This run uses the IHP SG13G2 PDK with a modified .lib file. The gates' delay, capacitance and power values were changed, so the results differ from those of the original IHP SG13G2. The other PDK files (.lef, .gds, wire RC) are unchanged.

### src/rtl/mini_mips_pkg.sv
// Shared constants and types for the IITK-Mini-MIPS control path:
// ALU op codes, opcodes, PC-select encodings, FSM state and instruction class.
package mini_mips_pkg;

  localparam logic [4:0] ALU_ADD = 5'h00;
  localparam logic [4:0] ALU_AND = 5'h01;
  localparam logic [4:0] ALU_OR  = 5'h02;
  localparam logic [4:0] ALU_NOT = 5'h03;
  localparam logic [4:0] ALU_XOR = 5'h04;
  localparam logic [4:0] ALU_SLL = 5'h05;
  localparam logic [4:0] ALU_SRL = 5'h06;
  localparam logic [4:0] ALU_SRA = 5'h07;
  localparam logic [4:0] ALU_EQ  = 5'h08;
  localparam logic [4:0] ALU_NE  = 5'h09;
  localparam logic [4:0] ALU_LT  = 5'h0a;
  localparam logic [4:0] ALU_GT  = 5'h0b;
  localparam logic [4:0] ALU_LE  = 5'h0c;
  localparam logic [4:0] ALU_GE  = 5'h0d;
  localparam logic [4:0] ALU_LTU = 5'h0e;
  localparam logic [4:0] ALU_GTU = 5'h0f;
  localparam logic [4:0] ALU_SUB = 5'h10;

  localparam logic [5:0] OP_RTYPE = 6'h00;
  localparam logic [5:0] OP_LW    = 6'h01;
  localparam logic [5:0] OP_SW    = 6'h02;
  localparam logic [5:0] OP_BEQ   = 6'h04;
  localparam logic [5:0] OP_BNE   = 6'h05;
  localparam logic [5:0] OP_J     = 6'h08;
  localparam logic [5:0] OP_HALT  = 6'h3F;

  localparam logic [1:0] PC_PLUS4  = 2'd0;
  localparam logic [1:0] PC_BRANCH = 2'd1;
  localparam logic [1:0] PC_JUMP   = 2'd2;

  typedef enum logic [2:0] {
    S_FETCH, S_DECODE, S_EXECUTE, S_MEM, S_WB, S_HALT, S_TRAP
  } state_e;

  typedef enum logic [2:0] {
    CLS_ALU, CLS_LW, CLS_SW, CLS_BR, CLS_J, CLS_HALT, CLS_ILL
  } instr_class_e;

  // ALU codes are dense from ADD up to SUB; anything above is undefined.
  function automatic logic alu_code_valid(input logic [4:0] a);
    return a <= ALU_SUB;
  endfunction

endpackage

### src/rtl/instr_decoder.sv
// Combinational instruction decoder: opcode/funct fields to ALU op,
// immediate select, instruction class and illegal flag.
module instr_decoder
  import mini_mips_pkg::*;
(
  input  logic [5:0]   op_i,
  input  logic [5:0]   funct_i,
  output logic [4:0]   alu_op_o,
  output logic         alu_imm_o,
  output instr_class_e cls_o,
  output logic         illegal_o
);

  always_comb begin
    alu_op_o  = ALU_ADD;
    alu_imm_o = 1'b0;
    cls_o     = CLS_ILL;
    case (op_i)
      OP_RTYPE: begin
        if (funct_i[5] && alu_code_valid(funct_i[4:0])) begin
          cls_o    = CLS_ALU;
          alu_op_o = funct_i[4:0];
        end
      end
      OP_LW: begin
        cls_o     = CLS_LW;
        alu_imm_o = 1'b1;
      end
      OP_SW: begin
        cls_o     = CLS_SW;
        alu_imm_o = 1'b1;
      end
      OP_BEQ: begin
        cls_o    = CLS_BR;
        alu_op_o = ALU_EQ;
      end
      OP_BNE: begin
        cls_o    = CLS_BR;
        alu_op_o = ALU_NE;
      end
      OP_J:    cls_o = CLS_J;
      OP_HALT: cls_o = CLS_HALT;
      default: begin
        // I-type ALU: opcode is {1, alu code}
        if (op_i[5] && alu_code_valid(op_i[4:0])) begin
          cls_o     = CLS_ALU;
          alu_op_o  = op_i[4:0];
          alu_imm_o = 1'b1;
        end
      end
    endcase
  end

  assign illegal_o = (cls_o == CLS_ILL);

endmodule

### src/rtl/mips_control_fsm.sv
// Multicycle control FSM for IITK-Mini-MIPS. Define MIPS_OVERFLOW_TRAP_EN to
// trap on ADD/SUB overflow of ALU-class instructions instead of writing back.
module mips_control_fsm
  import mini_mips_pkg::*;
#(
  parameter int BUS_WIDTH = 32
) (
  input  logic                 clk,
  input  logic                 rst,
  input  logic [BUS_WIDTH-1:0] instr,
  output logic                 imem_req,
  input  logic                 imem_ack,
  output logic [BUS_WIDTH-1:0] ir,
  output logic [4:0]           alu_op,
  output logic                 alu_imm,
  input  logic                 alu_result0,
  input  logic                 alu_overflow,
  output logic                 pc_we,
  output logic [1:0]           pc_sel,
  output logic                 dmem_req,
  output logic                 dmem_we,
  input  logic                 dmem_ack,
  output logic                 rf_we,
  output logic                 rf_wdata_sel,
  output logic                 rf_waddr_sel,
  output logic                 halted,
  output logic                 trap
);

  state_e               state_q, state_d;
  logic [BUS_WIDTH-1:0] ir_q;
  logic [4:0]           alu_op_q;
  logic                 alu_imm_q;

  logic [4:0]   dec_alu_op;
  logic         dec_alu_imm;
  instr_class_e dec_cls;
  logic         dec_illegal;

  instr_decoder u_dec (
    .op_i      (ir_q[31:26]),
    .funct_i   (ir_q[5:0]),
    .alu_op_o  (dec_alu_op),
    .alu_imm_o (dec_alu_imm),
    .cls_o     (dec_cls),
    .illegal_o (dec_illegal)
  );

`ifndef MIPS_OVERFLOW_TRAP_EN
  logic ovf_unused;
  assign ovf_unused = alu_overflow;
`endif

  always_comb begin
    state_d = state_q;
    case (state_q)
      S_FETCH:  if (imem_ack) state_d = S_DECODE;
      S_DECODE: begin
        if (dec_illegal)                state_d = S_TRAP;
        else if (dec_cls == CLS_HALT)   state_d = S_HALT;
        else                            state_d = S_EXECUTE;
      end
      S_EXECUTE: begin
        case (dec_cls)
          CLS_ALU: begin
            state_d = S_WB;
`ifdef MIPS_OVERFLOW_TRAP_EN
            if (alu_overflow && (alu_op_q == ALU_ADD || alu_op_q == ALU_SUB))
              state_d = S_TRAP;
`endif
          end
          CLS_LW, CLS_SW: state_d = S_MEM;
          default:        state_d = S_FETCH;
        endcase
      end
      S_MEM:    if (dmem_ack) state_d = (dec_cls == CLS_LW) ? S_WB : S_FETCH;
      S_WB:     state_d = S_FETCH;
      S_HALT:   state_d = S_HALT;
      S_TRAP:   state_d = S_TRAP;
      default:  state_d = S_FETCH;
    endcase
  end

  always_ff @(posedge clk) begin
    if (rst) begin
      state_q   <= S_FETCH;
      ir_q      <= '0;
      alu_op_q  <= ALU_ADD;
      alu_imm_q <= 1'b0;
    end else begin
      state_q <= state_d;
      if (state_q == S_FETCH && imem_ack) ir_q <= instr;
      if (state_q == S_DECODE) begin
        alu_op_q  <= dec_alu_op;
        alu_imm_q <= dec_alu_imm;
      end
    end
  end

  // Strobes are decoded from state and forced low while rst is held.
  logic in_exec;
  assign in_exec = !rst && (state_q == S_EXECUTE);

  always_comb begin
    imem_req     = !rst && (state_q == S_FETCH);
    pc_we        = (imem_req && imem_ack) ||
                   (in_exec && ((dec_cls == CLS_BR && alu_result0) || dec_cls == CLS_J));
    pc_sel       = PC_PLUS4;
    if (in_exec && dec_cls == CLS_J)       pc_sel = PC_JUMP;
    else if (in_exec && dec_cls == CLS_BR) pc_sel = PC_BRANCH;
    dmem_req     = !rst && (state_q == S_MEM);
    dmem_we      = dmem_req && (dec_cls == CLS_SW);
    rf_we        = !rst && (state_q == S_WB);
    rf_wdata_sel = rf_we && (dec_cls == CLS_LW);
    rf_waddr_sel = rf_we && (ir_q[31:26] == OP_RTYPE);
    halted       = !rst && (state_q == S_HALT);
    trap         = !rst && (state_q == S_TRAP);
  end

  assign ir      = ir_q;
  assign alu_op  = alu_op_q;
  assign alu_imm = alu_imm_q;

endmodule
### config.mk
export PLATFORM = ihp-sg13g2
export DESIGN_NAME = mips_control_fsm
export DESIGN_NICKNAME = d
export VERILOG_FILES = /design/src/rtl/mini_mips_pkg.sv /design/src/rtl/instr_decoder.sv /design/src/rtl/mips_control_fsm.sv
export SDC_FILE = /design/constraint.sdc
export NUM_CORES = 1
export LEC_CHECK = 0
export BUFFER_PORTS_ARGS = -buffer_cell sg13g2_buf_2
export CAP_MARGIN = 10
export CORE_MARGIN = 18
export CORE_UTILIZATION = 26
export DETAILED_ROUTE_END_ITERATION = 8
export LIB_FILES = /design/modified/sg13g2_stdcell_typ_1p20V_25C.lib
export PLACE_DENSITY_LB_ADDON = 0.05
export SLEW_MARGIN = 20
export SYNTH_ARGS = -nofsm -noshare
export SYNTH_HDL_FRONTEND = slang
export SYNTH_SLANG_ARGS = --single-unit
### constraint.sdc
create_clock -name clk -period 2.5 [get_ports clk]
set_input_delay 0.5 -clock clk [delete_from_list [all_inputs] [get_ports clk]]
set_output_delay 0.5 -clock clk [all_outputs]
set_load 0.05 [all_outputs]
### ihp-sg13g2_excerpts/config.mk
# Some lines of ihp-sg13g2/config.mk
# The design's config.mk overrides what is set with ?=.
export DONT_USE_CELLS += \
sg13g2_lgcp_1 \
sg13g2_sighold \
sg13g2_slgcp_1 \
sg13g2_dfrbp_2
export IO_PLACER_V ?= Metal2
export IO_PLACER_H ?= Metal3
export MIN_ROUTING_LAYER    ?= Metal2
export MAX_ROUTING_LAYER    ?= Metal5
### ihp-sg13g2_excerpts/tech.lef
# Some lines of ihp-sg13g2/lef/sg13g2_tech.lef
LAYER Metal2
  TYPE ROUTING ;
  DIRECTION VERTICAL ;
  PITCH 0.48 ;
  WIDTH 0.20 ;
END Metal2
LAYER Metal3
  TYPE ROUTING ;
  DIRECTION HORIZONTAL ;
  PITCH 0.42 ;
  WIDTH 0.20 ;
END Metal3
LAYER Metal4
  TYPE ROUTING ;
  DIRECTION VERTICAL ;
  PITCH 0.48 ;
  WIDTH 0.20 ;
END Metal4
LAYER Metal5
  TYPE ROUTING ;
  DIRECTION HORIZONTAL ;
  PITCH 0.42 ;
  WIDTH 0.20 ;
END Metal5
# Some lines of ihp-sg13g2/lef/sg13g2_stdcell.lef
SITE CoreSite
  CLASS CORE ;
  SIZE 0.48 BY 3.78 ;
END CoreSite
### ihp-sg13g2_excerpts/setRC.tcl
# Some lines of ihp-sg13g2/setRC.tcl
# kohm/um and pF/um, for estimates until the routed wires are extracted.
set_layer_rc -layer Metal2 -resistance 2.53519E-03 -capacitance 1.69121E-04
set_layer_rc -layer Metal3 -resistance 1.54329E-03 -capacitance 1.82832E-04
set_layer_rc -layer Metal4 -resistance 6.31424E-04 -capacitance 1.66454E-04
set_layer_rc -layer Metal5 -resistance 6.84051E-04 -capacitance 8.57431E-05
set_wire_rc -signal -resistance 2.07259E-03 -capacitance 1.73072E-04
set_wire_rc -clock -resistance 2.48603E-03 -capacitance 1.44812E-04
### ihp-sg13g2_excerpts/modified/cells.lib
/* modified .lib: these are not the original PDK's values */
/* Excerpt of the modified library that the flow read. It holds, for a selection of cell families,
   the type with the most instances after synthesis (run 1). Some cells of the worst setup path
   after synthesis (run 1) are included. Some of that path's arcs have their delay table, with only
   the index points near the path's slews and loads. The other tables are samples, cut to their
   first index points. Other cells, attributes and tables are omitted. */
/* /design/modified/sg13g2_stdcell_typ_1p20V_25C.lib (modified) */
library (sg13g2_stdcell_typ_1p20V_25C) {
  delay_model : table_lookup;
  capacitive_load_unit (1,pf);
  leakage_power_unit : "1pW";
  time_unit : "1ns";
  voltage_unit : "1V";
  nom_voltage : 1.2;
  power_lut_template (POWER_7x7ds1) {
    variable_1 : input_transition_time;
    variable_2 : total_output_net_capacitance;
  }
  lu_table_template (TIMING_DELAY_7x7ds1) {
    variable_1 : input_net_transition;
    variable_2 : total_output_net_capacitance;
  }
  power_lut_template (passive_POWER_7x1ds1) {
    variable_1 : input_transition_time;
  }
  cell (sg13g2_a21oi_1) {
    area : 9.072;
    cell_leakage_power : 84.713;
    pin (Y) {
      direction : "output";
      function : "!((A1*A2)+B1)";
      timing () {
        related_pin : "A1";
        timing_sense : negative_unate;
        timing_type : combinational;
        cell_rise (TIMING_DELAY_7x7ds1) {
          index_1 ("0.0186, 0.0966");
          index_2 ("0.001, 0.0234");
          values ( \
            "0.0530085, 0.201934", \
            "0.082092, 0.238613" \
          );
        }
      }
      internal_power () {
        related_pin : "B1";
        rise_power (POWER_7x7ds1) {
          index_1 ("0.0186, 0.0966, 0.174");
          index_2 ("0.001, 0.0234");
          values ( \
            "0.00180792, 0.00216864", \
            "0.00176, 0.00196801", \
            "0.00188415, 0.00190629" \
          );
        }
      }
    }
    pin (A1) {
      direction : "input";
      capacitance : 0.00213988;
      rise_capacitance : 0.00212;
      fall_capacitance : 0.00215976;
    }
    pin (A2) {
      direction : "input";
      capacitance : 0.00216514;
      rise_capacitance : 0.00219803;
      fall_capacitance : 0.00213224;
    }
    pin (B1) {
      direction : "input";
      capacitance : 0.00204359;
      rise_capacitance : 0.00209365;
      fall_capacitance : 0.00199353;
    }
  }
  cell (sg13g2_and2_1) {
    area : 9.072;
    cell_leakage_power : 126.601;
    pin (X) {
      direction : "output";
      function : "(A*B)";
      timing () {
        related_pin : "A";
        timing_sense : positive_unate;
        timing_type : combinational;
        cell_rise (TIMING_DELAY_7x7ds1) {
          index_1 ("0.0186, 0.0966");
          index_2 ("0.001, 0.0234");
          values ( \
            "0.0656345, 0.133731", \
            "0.0975023, 0.166563" \
          );
        }
      }
    }
    pin (A) {
      direction : "input";
      capacitance : 0.00172894;
      rise_capacitance : 0.00173017;
      fall_capacitance : 0.0017277;
    }
    pin (B) {
      direction : "input";
      capacitance : 0.00172456;
      rise_capacitance : 0.00176086;
      fall_capacitance : 0.00168826;
    }
  }
  cell (sg13g2_buf_1) {
    area : 7.2576;
    cell_leakage_power : 91.5631;
    pin (X) {
      direction : "output";
      function : "A";
      timing () {
        related_pin : "A";
        timing_sense : positive_unate;
        timing_type : combinational;
        cell_rise (TIMING_DELAY_7x7ds1) {
          index_1 ("0.0186, 0.0966, 0.174");
          index_2 ("0.001, 0.0234");
          values ( \
            "0.0656052, 0.152216", \
            "0.109526, 0.196981", \
            "0.137, 0.225428" \
          );
        }
      }
    }
    pin (A) {
      direction : "input";
      capacitance : 0.00201442;
      rise_capacitance : 0.00204053;
      fall_capacitance : 0.0019883;
    }
  }
  cell (sg13g2_dfrbpq_1) {
    area : 48.9888;
    cell_leakage_power : 474.78;
    pin (Q) {
      direction : "output";
      function : "IQ";
      timing () {
        related_pin : "CLK";
        timing_sense : non_unate;
        timing_type : rising_edge;
        cell_rise (TIMING_DELAY_7x7ds1) {
          index_1 ("0.0186, 0.0966, 0.174");
          index_2 ("0.001, 0.0234, 0.039");
          values ( \
            "0.181322, 0.257005, 0.307252", \
            "0.224904, 0.301254, 0.351635", \
            "0.25468, 0.33089, 0.381258" \
          );
        }
      }
    }
    pin (CLK) {
      direction : "input";
      capacitance : 0.0017726;
      rise_capacitance : 0.00190038;
      fall_capacitance : 0.00162351;
      internal_power () {
        rise_power (passive_POWER_7x1ds1) {
          index_1 ("0.0186, 0.0966");
          values ( \
            "0.00751182, 0.00724914" \
          );
        }
      }
    }
    pin (D) {
      direction : "input";
      capacitance : 0.000908557;
      rise_capacitance : 0.000902099;
      fall_capacitance : 0.000915021;
    }
    pin (RESET_B) {
      direction : "input";
      capacitance : 0.00325546;
      rise_capacitance : 0.00326182;
      fall_capacitance : 0.00325016;
    }
    ff (IQ,IQN) {
      clear : "RESET_B'";
      clocked_on : "CLK";
      next_state : "D";
    }
  }
  cell (sg13g2_inv_1) {
    area : 5.4432;
    cell_leakage_power : 46.6224;
    pin (Y) {
      direction : "output";
      function : "!(A)";
      timing () {
        related_pin : "A";
        timing_sense : negative_unate;
        timing_type : combinational;
        cell_rise (TIMING_DELAY_7x7ds1) {
          index_1 ("0.0186, 0.0966, 0.174");
          index_2 ("0.0234, 0.039, 0.0648");
          values ( \
            "0.114611, 0.172985, 0.269345", \
            "0.171962, 0.232662, 0.329334", \
            "0.217391, 0.28517, 0.386037" \
          );
        }
      }
    }
    pin (A) {
      direction : "input";
      capacitance : 0.00260938;
      rise_capacitance : 0.00265647;
      fall_capacitance : 0.0025623;
    }
  }
  cell (sg13g2_mux2_1) {
    area : 18.144;
    cell_leakage_power : 219.242;
    pin (X) {
      direction : "output";
      function : "(!S*A0)+(S*A1)";
      timing () {
        related_pin : "A0";
        timing_sense : positive_unate;
        timing_type : combinational;
        cell_rise (TIMING_DELAY_7x7ds1) {
          index_1 ("0.0186, 0.0966");
          index_2 ("0.001, 0.0234, 0.039");
          values ( \
            "0.10809, 0.204709, 0.265441", \
            "0.156678, 0.253753, 0.314617" \
          );
        }
      }
    }
    pin (A0) {
      direction : "input";
      capacitance : 0.00233566;
      rise_capacitance : 0.00237133;
      fall_capacitance : 0.00229999;
    }
    pin (A1) {
      direction : "input";
      capacitance : 0.00242307;
      rise_capacitance : 0.0024586;
      fall_capacitance : 0.00238755;
    }
    pin (S) {
      direction : "input";
      capacitance : 0.00424226;
      rise_capacitance : 0.00428114;
      fall_capacitance : 0.00420339;
    }
  }
  cell (sg13g2_nand2_1) {
    area : 7.2576;
    cell_leakage_power : 62.5591;
    pin (Y) {
      direction : "output";
      function : "!(A*B)";
      timing () {
        related_pin : "B";
        timing_sense : negative_unate;
        timing_type : combinational;
        cell_fall (TIMING_DELAY_7x7ds1) {
          index_1 ("0.0186, 0.0966, 0.174");
          index_2 ("0.001, 0.0234");
          values ( \
            "0.0424237, 0.155092", \
            "0.0722302, 0.199723", \
            "0.0895052, 0.237594" \
          );
        }
      }
      internal_power () {
        related_pin : "B";
        rise_power (POWER_7x7ds1) {
          index_1 ("0.0186, 0.0966, 0.174");
          index_2 ("0.001, 0.0234, 0.039");
          values ( \
            "0.00149616, 0.00160932, 0.00159039", \
            "0.00137915, 0.00150491, 0.00150889", \
            "0.00146838, 0.00145761, 0.00148607" \
          );
        }
      }
    }
    pin (A) {
      direction : "input";
      capacitance : 0.00219331;
      rise_capacitance : 0.00222501;
      fall_capacitance : 0.00216161;
    }
    pin (B) {
      direction : "input";
      capacitance : 0.00226337;
      rise_capacitance : 0.00235298;
      fall_capacitance : 0.00217375;
    }
  }
  cell (sg13g2_nand3_1) {
    area : 9.072;
    pin (Y) {
      direction : "output";
      function : "!(A*B*C)";
      timing () {
        related_pin : "C";
        timing_sense : negative_unate;
        timing_type : combinational;
        cell_fall (TIMING_DELAY_7x7ds1) {
          index_1 ("0.174, 0.3294, 0.6408");
          index_2 ("0.001, 0.0234, 0.039");
          values ( \
            "0.120866, 0.302721, 0.417259", \
            "0.149131, 0.357469, 0.478605", \
            "0.186012, 0.448148, 0.583739" \
          );
        }
      }
    }
    pin (A) {
      direction : "input";
      capacitance : 0.00218863;
      rise_capacitance : 0.00221596;
      fall_capacitance : 0.00216129;
    }
    pin (B) {
      direction : "input";
      capacitance : 0.00228721;
      rise_capacitance : 0.00236733;
      fall_capacitance : 0.00220709;
    }
    pin (C) {
      direction : "input";
      capacitance : 0.00226417;
      rise_capacitance : 0.00235619;
      fall_capacitance : 0.00217215;
    }
  }
  cell (sg13g2_nor2_1) {
    area : 7.2576;
    cell_leakage_power : 41.4618;
    pin (Y) {
      direction : "output";
      function : "!(A+B)";
      timing () {
        related_pin : "A";
        timing_sense : negative_unate;
        timing_type : combinational;
        cell_rise (TIMING_DELAY_7x7ds1) {
          index_1 ("0.0186, 0.0966");
          index_2 ("0.0234, 0.039, 0.0648");
          values ( \
            "0.200584, 0.304727, 0.47662", \
            "0.236686, 0.34118, 0.513769" \
          );
        }
      }
    }
    pin (A) {
      direction : "input";
      capacitance : 0.00279743;
      rise_capacitance : 0.00277121;
      fall_capacitance : 0.00282365;
    }
    pin (B) {
      direction : "input";
      capacitance : 0.00268554;
      rise_capacitance : 0.00275335;
      fall_capacitance : 0.00261771;
    }
  }
  cell (sg13g2_nor3_1) {
    area : 9.072;
    pin (Y) {
      direction : "output";
      function : "!(A+B+C)";
      timing () {
        related_pin : "C";
        timing_sense : negative_unate;
        timing_type : combinational;
        cell_rise (TIMING_DELAY_7x7ds1) {
          index_1 ("0.0186, 0.0966, 0.174");
          index_2 ("0.0234, 0.039, 0.0648");
          values ( \
            "0.296847, 0.45532, 0.716969", \
            "0.330971, 0.490065, 0.752433", \
            "0.366151, 0.524881, 0.787509" \
          );
        }
      }
    }
    pin (A) {
      direction : "input";
      capacitance : 0.0027701;
      rise_capacitance : 0.00273252;
      fall_capacitance : 0.00280767;
    }
    pin (B) {
      direction : "input";
      capacitance : 0.00278048;
      rise_capacitance : 0.00277164;
      fall_capacitance : 0.00278933;
    }
    pin (C) {
      direction : "input";
      capacitance : 0.00266686;
      rise_capacitance : 0.00273809;
      fall_capacitance : 0.00259563;
    }
  }
  cell (sg13g2_o21ai_1) {
    area : 9.072;
    cell_leakage_power : 65.8528;
    pin (Y) {
      direction : "output";
      function : "!((A1+A2)*B1)";
      timing () {
        related_pin : "A1";
        timing_sense : negative_unate;
        timing_type : combinational;
        cell_rise (TIMING_DELAY_7x7ds1) {
          index_1 ("0.0186, 0.0966");
          index_2 ("0.001, 0.0234, 0.039");
          values ( \
            "0.0755309, 0.252699, 0.374012", \
            "0.107744, 0.289316, 0.410949" \
          );
        }
      }
    }
    pin (A1) {
      direction : "input";
      capacitance : 0.00337155;
      rise_capacitance : 0.00346418;
      fall_capacitance : 0.00327892;
    }
    pin (A2) {
      direction : "input";
      capacitance : 0.0033406;
      rise_capacitance : 0.00352754;
      fall_capacitance : 0.00315366;
    }
    pin (B1) {
      direction : "input";
      capacitance : 0.00320963;
      rise_capacitance : 0.00329962;
      fall_capacitance : 0.00311964;
    }
  }
  cell (sg13g2_or2_1) {
    area : 9.072;
    cell_leakage_power : 120.64;
    pin (X) {
      direction : "output";
      function : "(A+B)";
      timing () {
        related_pin : "A";
        timing_sense : positive_unate;
        timing_type : combinational;
        cell_rise (TIMING_DELAY_7x7ds1) {
          index_1 ("0.0186, 0.0966");
          index_2 ("0.001, 0.0234");
          values ( \
            "0.0518574, 0.112554", \
            "0.086048, 0.147226" \
          );
        }
      }
    }
    pin (A) {
      direction : "input";
      capacitance : 0.00170344;
      rise_capacitance : 0.00169692;
      fall_capacitance : 0.00170995;
    }
    pin (B) {
      direction : "input";
      capacitance : 0.00158501;
      rise_capacitance : 0.00162078;
      fall_capacitance : 0.00154924;
    }
  }
  cell (sg13g2_tiehi) {
    area : 7.2576;
    cell_leakage_power : 36.5816;
    pin (L_HI) {
      direction : "output";
      function : "1";
    }
  }
  cell (sg13g2_xor2_1) {
    area : 14.5152;
    cell_leakage_power : 103.498;
    pin (X) {
      direction : "output";
      function : "(A^B)";
      timing () {
        related_pin : "A";
        timing_sense : non_unate;
        timing_type : combinational;
        cell_rise (TIMING_DELAY_7x7ds1) {
          index_1 ("0.0186, 0.0966");
          index_2 ("0.001, 0.0234, 0.039");
          values ( \
            "0.0640116, 0.207827, 0.306326", \
            "0.0952002, 0.243906, 0.342725" \
          );
        }
      }
    }
    pin (A) {
      direction : "input";
      capacitance : 0.00436641;
      rise_capacitance : 0.00441837;
      fall_capacitance : 0.00431443;
    }
    pin (B) {
      direction : "input";
      capacitance : 0.00390306;
      rise_capacitance : 0.00396475;
      fall_capacitance : 0.00384138;
    }
  }
}
The following results are with the modified .lib, not the original.
# --- The excerpt's cells in the synthesized netlist (run 1) ---
synth_cells_by_type:
  columns: ["cell", "n", "total_area_um2"]
  rows:
  - ["nand2_1", 74, 537.1]
  - ["dfrbpq_1", 41, 2008.5]
  - ["a21oi_1", 41, 372.0]
  - ["o21ai_1", 17, 154.2]
  - ["nor2_1", 17, 123.4]
  - ["buf_1", 9, 65.3]
  - ["inv_1", 8, 43.5]
  - ["nand3_1", 6, 54.4]
  - ["and2_1", 4, 36.3]
  - ["nor3_1", 4, 36.3]
  - ["xor2_1", 2, 29.0]
  - ["or2_1", 2, 18.1]
  - ["mux2_1", 1, 18.1]
  - ["tiehi", 1, 7.3]
  - ["other types (14)", 44, 540.5]
  - ["all cells", 271, 4044.1]

# --- Worst setup path after synthesis (run 1), arc by arc ---
# OpenSTA, ideal clock, no wires.
synth_path_start:
  path_kind: "in2out"
  port_arrival_ns: 0.5000
synth_path_arcs:
  columns: ["cell", "pins", "edge_in_out", "input_transition_ns", "load_cap_pF", "arc_delay_ns", "out_arrival_ns"]
  rows:
  - ["inv_1", "A->Y", "fall->rise", 0.0000, 0.0245, 0.1051, 0.6051]
  - ["nand2_1", "B->Y", "rise->fall", 0.1393, 0.0056, 0.1106, 0.7156]
  - ["nor2_1", "A->Y", "fall->rise", 0.0784, 0.0524, 0.4219, 1.1375]
  - ["nand3_1", "C->Y", "rise->fall", 0.5104, 0.0026, 0.1876, 1.3252]
  - ["nor3_1", "C->Y", "fall->rise", 0.1146, 0.0500, 0.6100, 1.9352]
synth_capture:
  arrival_time_ns: 1.9352
  t_required_ns: 2.0000
  path_slack_ns: 0.0648

The following results are with the modified .lib, not the original.
==> summary.txt, run 1 <==
Finish
  – Filler instances: 1043
  – Antenna Diode Count: 0
  – Area Growth Syn to Fin: 29.7%
  – Share of final-layout standard cells stronger than drive strength 1: 0.230
  – Area of the multi-input gates: 0.00176 mm2
  – Final layout net count: 450
  – FF+latch area: 0.00201 mm2

Place
  – Half-perimeter wire length of the detailed placement result: 8030 um
  – Port Buffers: 85
  – Weighted congestion reported at the end of routability-driven placement: 0.503
  – Placement Setup Slack: 0.488 ns

Route
  – Antenna-violating nets left: 0
  – Total routed wire length on the Metal2 layer: 5260 um
  – Vias per cell: 5.12
  – Detailed Route WL: 9970 um
  – DR pass1 iterations: 4
  – Routed via count: 2134
  – Remaining DRCs: 0
  – Initial DRC Count: 95
  – DR WL Metal3: 4680 um
  – Total length of routed Metal4 wires: 29 um
  – Average wire per standard cell: 23.9 um

Synth
  – Mean cell area of the mapped netlist: 14.9 um2
  – Register bit count reported by yosys: 41
  – Number of warnings issued by yosys: 1
  – Sequential element share of the synthesized area: 0.497
  – Cell count after synthesis: 271
  – Synthesized cell area: 0.00404 mm2
  – Most instantiated flip-flop cell in the synthesis netlist: sg13g2_dfrbpq_1
  – Distinct cells, synth: 28

Critical path
  – Setup crit end: pc_we
  – Worst setup slack for register-to-register paths: 0.88 ns
  – Reg-to-Reg Start: ir[27]$_SDFFE_PP0P_
  – Crit path max fanout: 6
  – Critical path type: reg2out
  – Delay of the slowest cell on the worst path: 0.28 ns
  – Worst path cell trace: nor2_1 > nand2_1 > a21oi_1 > nor2_1 > nor4_1 > buf_2
  – Worst setup startpoint: ir[28]$_SDFFE_PP0P_
  – Worst Path Required: 2.00 ns
  – Slowest CP cell: sg13g2_dfrbpq_1
  – Worst reg2reg path depth: 6
  – CP arrival: 1.58 ns
  – Worst setup EP type: primary output
  – Top cell by count, worst path: sg13g2_nor2_1
  – Crit path launch type: flop
  – Terminus of the critical flop-to-flop path: state_q[2]$_SDFFE_PP0P_

Timing
  – Clock period minus worst slack: 2.08 ns
  – Hold Vio Cnt, Final: 0
  – Max Clk Rate: 481 MHz
  – Least-Margin Pin Slew: 0.335 ns
  – Fin crit share: 0.832
  – Slew margin rel.: 0.867
  – Clock Skew: 0.00771 ns
  – Summed negative setup slack over all endpoints: 0 ns
  – Pins over their fanout limit: 0
  – Setup repair after global routing missed its margin: no
  – Count of final max-slew check failures: 0
  – Setup-failing EPs final: 0
  – Final setup slack of the worst path: 0.420 ns

Clock tree
  – Total clock buffers created by CTS: 9
  – Clk sinks: 41
  – Clock transition at the register clock pins on the worst setup and hold paths after CTS: 0.06 ns
  – Clock Tree Buf Depth: 2
  – Clock tree root buffer cell: sg13g2_buf_4
  – Cts-stage hold buffer count: 0
  – CTS tree: done
  – Number of gates given a new drive strength after cts: 0
  – Worst skew pair latency: 0.30 ns
  – Post-CTS Setup Inserts: 0
  – Number of levels the H-tree was split into: 3

Global route
  – Maximum number of pins on one net before global-route repair: 9
  – Number of global-route vias before repair: 2259
  – Total track usage: 0.0537
  – Initial antenna violation count: 0
  – Global-route wire length before repair: 15400 um
  – Total global routing overflow: 0

Floorplan
  – Overall die width: 161 um
  – Starting utilization of the core area: 0.269
  – Tapcell count: 0
  – Area of the die: 0.0258 mm2
  – Core box area: 0.0150 mm2
  – Cell Rows: 32
  – Top-Level Pins: 87
  – Die height: 161 um

Status
  – Run status: finished, final reports clean

Pwr
  – Maximum vdd drop: 2630 uV
  – Proportion of power drawn by combinational gates: 0.332
  – Power per cell area: 275 mW/mm2
  – Part of the total power dissipated in the clock network: 0.163
  – Static leakage power: 0.403 uW
  – Switching power as a share of total power: 0.368
  – Internal Pwr Total: 910 uW
  – Sequential share of power: 0.505
  – P_sw: 530 uW

Run
  – Max-capacitance violation count: 0

Worst hold path
  – Path type of the worst min-delay path: reg2reg
## cell usage in the layout, fill, tap and decap left out, drive strengths merged, types with 5 or more instances in the layout
cell and instances:
nor2 17, dfrbpq 41, a21oi 41, a22oi 6
nor2b 5, nand3 6, nand2b 5, inv 8
o21ai 17, buf 126, tiehi 41, nand2 74
## cell usage after synthesis (4+ instances only)
library cell	instances	area (um2)
sg13g2_buf_1	9	65.3
sg13g2_dfrbpq_1	41	2010
sg13g2_nor3_1	4	36.3
sg13g2_nand2b_1	5	45.4
sg13g2_o21ai_1	17	154
sg13g2_a22oi_1	6	65.1
sg13g2_and2_1	4	36.3
sg13g2_nand2_1	74	537
sg13g2_inv_1	8	43.5
sg13g2_a21oi_1	41	372
sg13g2_nand3_1	6	54.4
sg13g2_buf_2	5	45.4
sg13g2_nor2b_1	5	45.4
sg13g2_nor2_1	17	123
## per-stage QoR
| stage | util | instances | area, um2 | total power (uW) | hold WS (ns) |
|---|---|---|---|---|---|
| after floorplan | - | 311 | 4330 | 1080 | 0.442 |
| after global placement | 0.337 | 401 | 5060 | 1220 | 0.326 |
| after detailed placement | 0.337 | 401 | 5060 | 1220 | 0.331 |
| after CTS | 0.349 | 417 | 5240 | 1460 | 0.348 |
| after global routing | 0.349 | 417 | 5240 | 1550 | 0.351 |
| final | 0.349 | 417 | 5240 | 1440 | 0.344 |
## power groups by stage
stage / clock network, uW / logic [uW] / registers, uW
2_1_floorplan: 0 / 220 / 860
3_3_place_gp: 0 / 483 / 738
3_5_place_dp: 0 / 484 / 739
4_1_cts: 250 / 485 / 729
5_1_grt: 280 / 537 / 737
6_report: 235 / 478 / 727
## sequential cells by signal, indices dropped and copies added (netlist names)
register and cells:
alu_imm 1, ir 32, state_q 3, alu_op 5
## critical path, delay by kind of cell (launching register included)
kind	cells	cell delay, ns
flip-flops	1	0.28
buffers and inverters	1	0.27
AND/OR/NAND/NOR	4	0.60
AO/OA/AOI/OAI	1	0.13
## worst min path at each step
| stage | start | end | slack [ns] | cells after the start |
|---|---|---|---|---|
| 2_1_floorplan | state_q[0]$_SDFFE_PP0P_ | state_q[1]$_SDFFE_PP0P_ | 0.44 | 3 |
| 3_3_place_gp | ir[15]$_SDFFE_PP0P_ | ir[15]$_SDFFE_PP0P_ | 0.33 | 2 |
| 3_5_place_dp | ir[15]$_SDFFE_PP0P_ | ir[15]$_SDFFE_PP0P_ | 0.33 | 2 |
| 4_1_cts | ir[15]$_SDFFE_PP0P_ | ir[15]$_SDFFE_PP0P_ | 0.35 | 2 |
| 5_1_grt | instr[19] | ir[19]$_SDFFE_PP0P_ | 0.35 | 3 |
| 6_report | ir[24]$_SDFFE_PP0P_ | ir[24]$_SDFFE_PP0P_ | 0.34 | 2 |
## area by class of cell
| class | count | area share |
|---|---|---|
| Tie cell | 41 | 0.0567 |
| Multi-Input combinational cell | 201 | 0.336 |
| Sequential cell | 41 | 0.383 |
| Clock buffer | 16 | 0.0346 |
| Inverter | 8 | 0.00830 |
| Timing Repair Buffer | 110 | 0.182 |
## routing by layer
metal | share of wire | global-route usage
Metal4 | 0.0029 | 0
Metal5 | 0 | 0
Metal3 | 0.47 | 0.0932
Metal2 | 0.53 | 0.125
## kinds of logic (layout without fill, tap and decap cells)
family                 count (synthesis)  after routing  share of synthesized area
AND/OR/NAND/NOR                      129            129                      0.260
AO/OA/AOI/OAI                         69             69                      0.163
flip-flops                            41             41                      0.497
buffers and inverters                 28            134                     0.0664
XOR/XNOR                               2              2                    0.00718
other                                  1             41                    0.00179
multiplexers                           1              1                    0.00449
Power figures use the tool's default switching activity.
==> run 2: changes to the inputs <==
ABC_AREA = 1   (was default)
clock period = 2.05 ns   (was 2.5 ns; I/O delays follow)
The following results are with the modified .lib, not the original.
==> run 2 against run 1 <==
Compared with the run above:
- utilization up 1.3 points
- clock skew down 0.00057 ns
- final area down 2.6%
- global-route usage down 0.26 points
- critical path type unchanged
- largest cell class unchanged
- largest power group is now combinational logic
==> summary.txt, run 2 <==
Worst hold path
  – Hold path endpoint: ir[18]$_SDFFE_PP0P_
  – Origin of the worst min-delay path: instr[18]
  – Path type of the worst min-delay path: in2reg
  – Number of cells traversed by the worst hold path: 3

Timing
  – Clock Skew: 0.00715 ns
  – Fin crit share: 0.924
  – Pins over their fanout limit: 0
  – Max Clk Rate: 528 MHz
  – Clock period minus worst slack: 1.89 ns
  – Setup repair after global routing missed its margin: yes
  – Setup-failing EPs final: 0
  – Count of final max-slew check failures: 0
  – Hold Vio Cnt, Final: 0
  – Slew margin rel.: 0.834
  – Least-Margin Pin Slew: 0.417 ns
  – Summed negative setup slack over all endpoints: 0 ns

Critical path
  – Worst setup EP type: primary output
  – Crit path depth: 6
  – Cell family with the largest share of critical-path delay: buffers and inverters
  – Terminus of the critical flop-to-flop path: ir[10]$_SDFFE_PP0P_
  – Delay of the slowest cell on the worst path: 0.30 ns
  – Reg-to-Reg Start: state_q[0]$_SDFFE_PP0P_
  – Worst path cell trace: nor3_2 > inv_1 > nor2_2 > inv_2 > o21ai_1 > buf_8
  – Crit path max fanout: 6
  – Worst setup slack for register-to-register paths: 0.42 ns
  – Crit path launch type: flop
  – Worst reg2reg path depth: 7
  – CP arrival: 1.48 ns
  – Number of buffers and inverters on the critical path: 3
  – Slowest CP cell: sg13g2_dfrbpq_1
  – Worst Path Required: 1.64 ns
  – Critical path type: reg2out

Synth
  – Area share of the leading cell type in the synthesized netlist: 0.528
  – Most instantiated flip-flop cell in the synthesis netlist: sg13g2_dfrbpq_1
  – Number of warnings issued by yosys: 1
  – Ranking of synthesized cells by instance count: 48 x sg13g2_a21oi_1, 41 x sg13g2_dfrbpq_1, 41 x sg13g2_inv_1, 41 x sg13g2_o21ai_1, 16 x sg13g2_nor2_1
  – Distinct cells, synth: 26
  – Cell with the most instances after synthesis: sg13g2_a21oi_1
  – Synthesized cell area: 0.00380 mm2
  – Cell types occupying the most area after synthesis: sg13g2_dfrbpq_1 53%, sg13g2_a21oi_1 11%, sg13g2_o21ai_1 9.8%
  – Mean cell area of the mapped netlist: 15.1 um2
  – Cell type with the largest total area after synthesis: sg13g2_dfrbpq_1
  – Cell count after synthesis: 252
  – Sequential element share of the synthesized area: 0.528
  – Register bit count reported by yosys: 41

Global route
  – Initial antenna violation count: 0
  – Maximum number of pins on one net before global-route repair: 9
  – Total track usage: 0.0511
  – Global-route wire length before repair: 13700 um
  – Total global routing overflow: 0
  – Number of global-route vias before repair: 2156

Place
  – Weighted congestion reported at the end of routability-driven placement: 0.534
  – Inst Count DP: 385
  – Port Buffers: 85
  – Half-perimeter wire length of the detailed placement result: 7390 um

Clock tree
  – Cts-stage hold buffer count: 0
  – Clock Tree Buf Depth: 2
  – Worst skew pair latency: 0.30 ns
  – Clk sinks: 41
  – Clock tree root buffer cell: sg13g2_buf_4
  – Clock transition at the register clock pins on the worst setup and hold paths after CTS: 0.06 ns
  – CTS tree: done
  – Number of levels the H-tree was split into: 3
  – Total clock buffers created by CTS: 9

Finish
  – Top library cells by usage in the layout, fill and taps aside: 84 x sg13g2_buf_2, 48 x sg13g2_a21oi_1
  – Share of final-layout standard cells stronger than drive strength 1: 0.292
  – Filler instances: 976
  – Commonest non-fill, non-tap cell in the layout: sg13g2_buf_2
  – Final layout net count: 434
  – Area Growth Syn to Fin: 34.3%
  – Antenna Diode Count: 0
  – Number of standard cells in the layout, taps in and fillers out: 401
  – Number of flip-flops under the largest register name: 32

Floorplan
  – Area of the die: 0.0246 mm2
  – Top-Level Pins: 87
  – Tapcell count: 0
  – Core box area: 0.0141 mm2
  – Starting utilization of the core area: 0.270
  – Overall die width: 157 um
  – Die height: 157 um
  – Cell Rows: 31

Pwr
  – Power per cell area: 511 mW/mm2
  – Post-layout power: 2610 uW
  – Static leakage power: 0.373 uW
  – Maximum vdd drop: 3410 uV

Route
  – DR pass1 iterations: 4
  – Vias per cell: 4.95
  – Average wire per standard cell: 22.6 um
  – Antenna-violating nets left: 0
  – Detailed Route WL: 9080 um
  – Routed via count: 1985
  – Initial DRC Count: 40
  – Remaining DRCs: 0

Status
  – Run status: finished, final reports clean

Run
  – Max-capacitance violation count: 0
run 2: report_power, final:
part           total [uW]  switching, uW  internal [uW]
registers            1140            147            993
logic                1190            908            278
clock network         286            161            125
total                2610           1220           1400
run 2: timing repair:
action | CTS | global route
setup buffers | 0 | 0
setup endpoints to repair | 0 | 2
resized for setup | 0 | 5
run 2: routing by layer:
metal,vias up,global-route usage,wire [um]
Metal3,8,0.0911,4340
Metal2,863,0.115,4690
Metal4,0,0,47
Metal1,1114,-,-
Metal5,-,0,0
run 2: worst min-delay path: cells and delay by family:
family | cells | cell delay, ns
compound gates | 1 | 0.05
buf+inv | 2 | 0.11
run 2: worst max-delay path by stage:
stage	start	to	slack, ns
after floorplan	ir[30]$_SDFFE_PP0P_	pc_we	0.02
after CTS	ir[26]$_SDFFE_PP0P_	pc_we	0.07
after global routing	state_q[2]$_SDFFE_PP0P_	pc_we	-0.02
after detailed placement	rst	ir[20]$_SDFFE_PP0P_	0.21
final	state_q[0]$_SDFFE_PP0P_	pc_we	0.16
after global placement	rst	ir[3]$_SDFFE_PP0P_	0.22
run 2: kinds of logic after synthesis:
logic type,count (synthesis),synth area share
buf+inv,57,0.102
compound gates,91,0.219
flops,41,0.528
other cells,1,0.00191
simple gates,62,0.150
run 2: layout make-up:
class | instances | area, um2 | share of cell area
Clock buffer | 16 | 181 | 0.0355
Tie cell | 41 | 298 | 0.0582
Sequential cell | 41 | 2010 | 0.393
Multi-Input combinational cell | 153 | 1430 | 0.280
Timing Repair Buffer | 104 | 924 | 0.181
Inverter | 46 | 267 | 0.0522
run 2: stage by stage:
stage | util | instance area [um2] | hold WS [ns] | setup slack, ns
after detailed placement | 0.346 | 4880 | 0.345 | 0.209
final | 0.362 | 5110 | 0.301 | 0.157
after CTS | 0.359 | 5070 | 0.279 | 0.0709
after global routing | 0.362 | 5110 | 0.259 | -0.0206
after floorplan | - | 4100 | 0.436 | 0.0151
after global placement | 0.346 | 4880 | 0.345 | 0.224
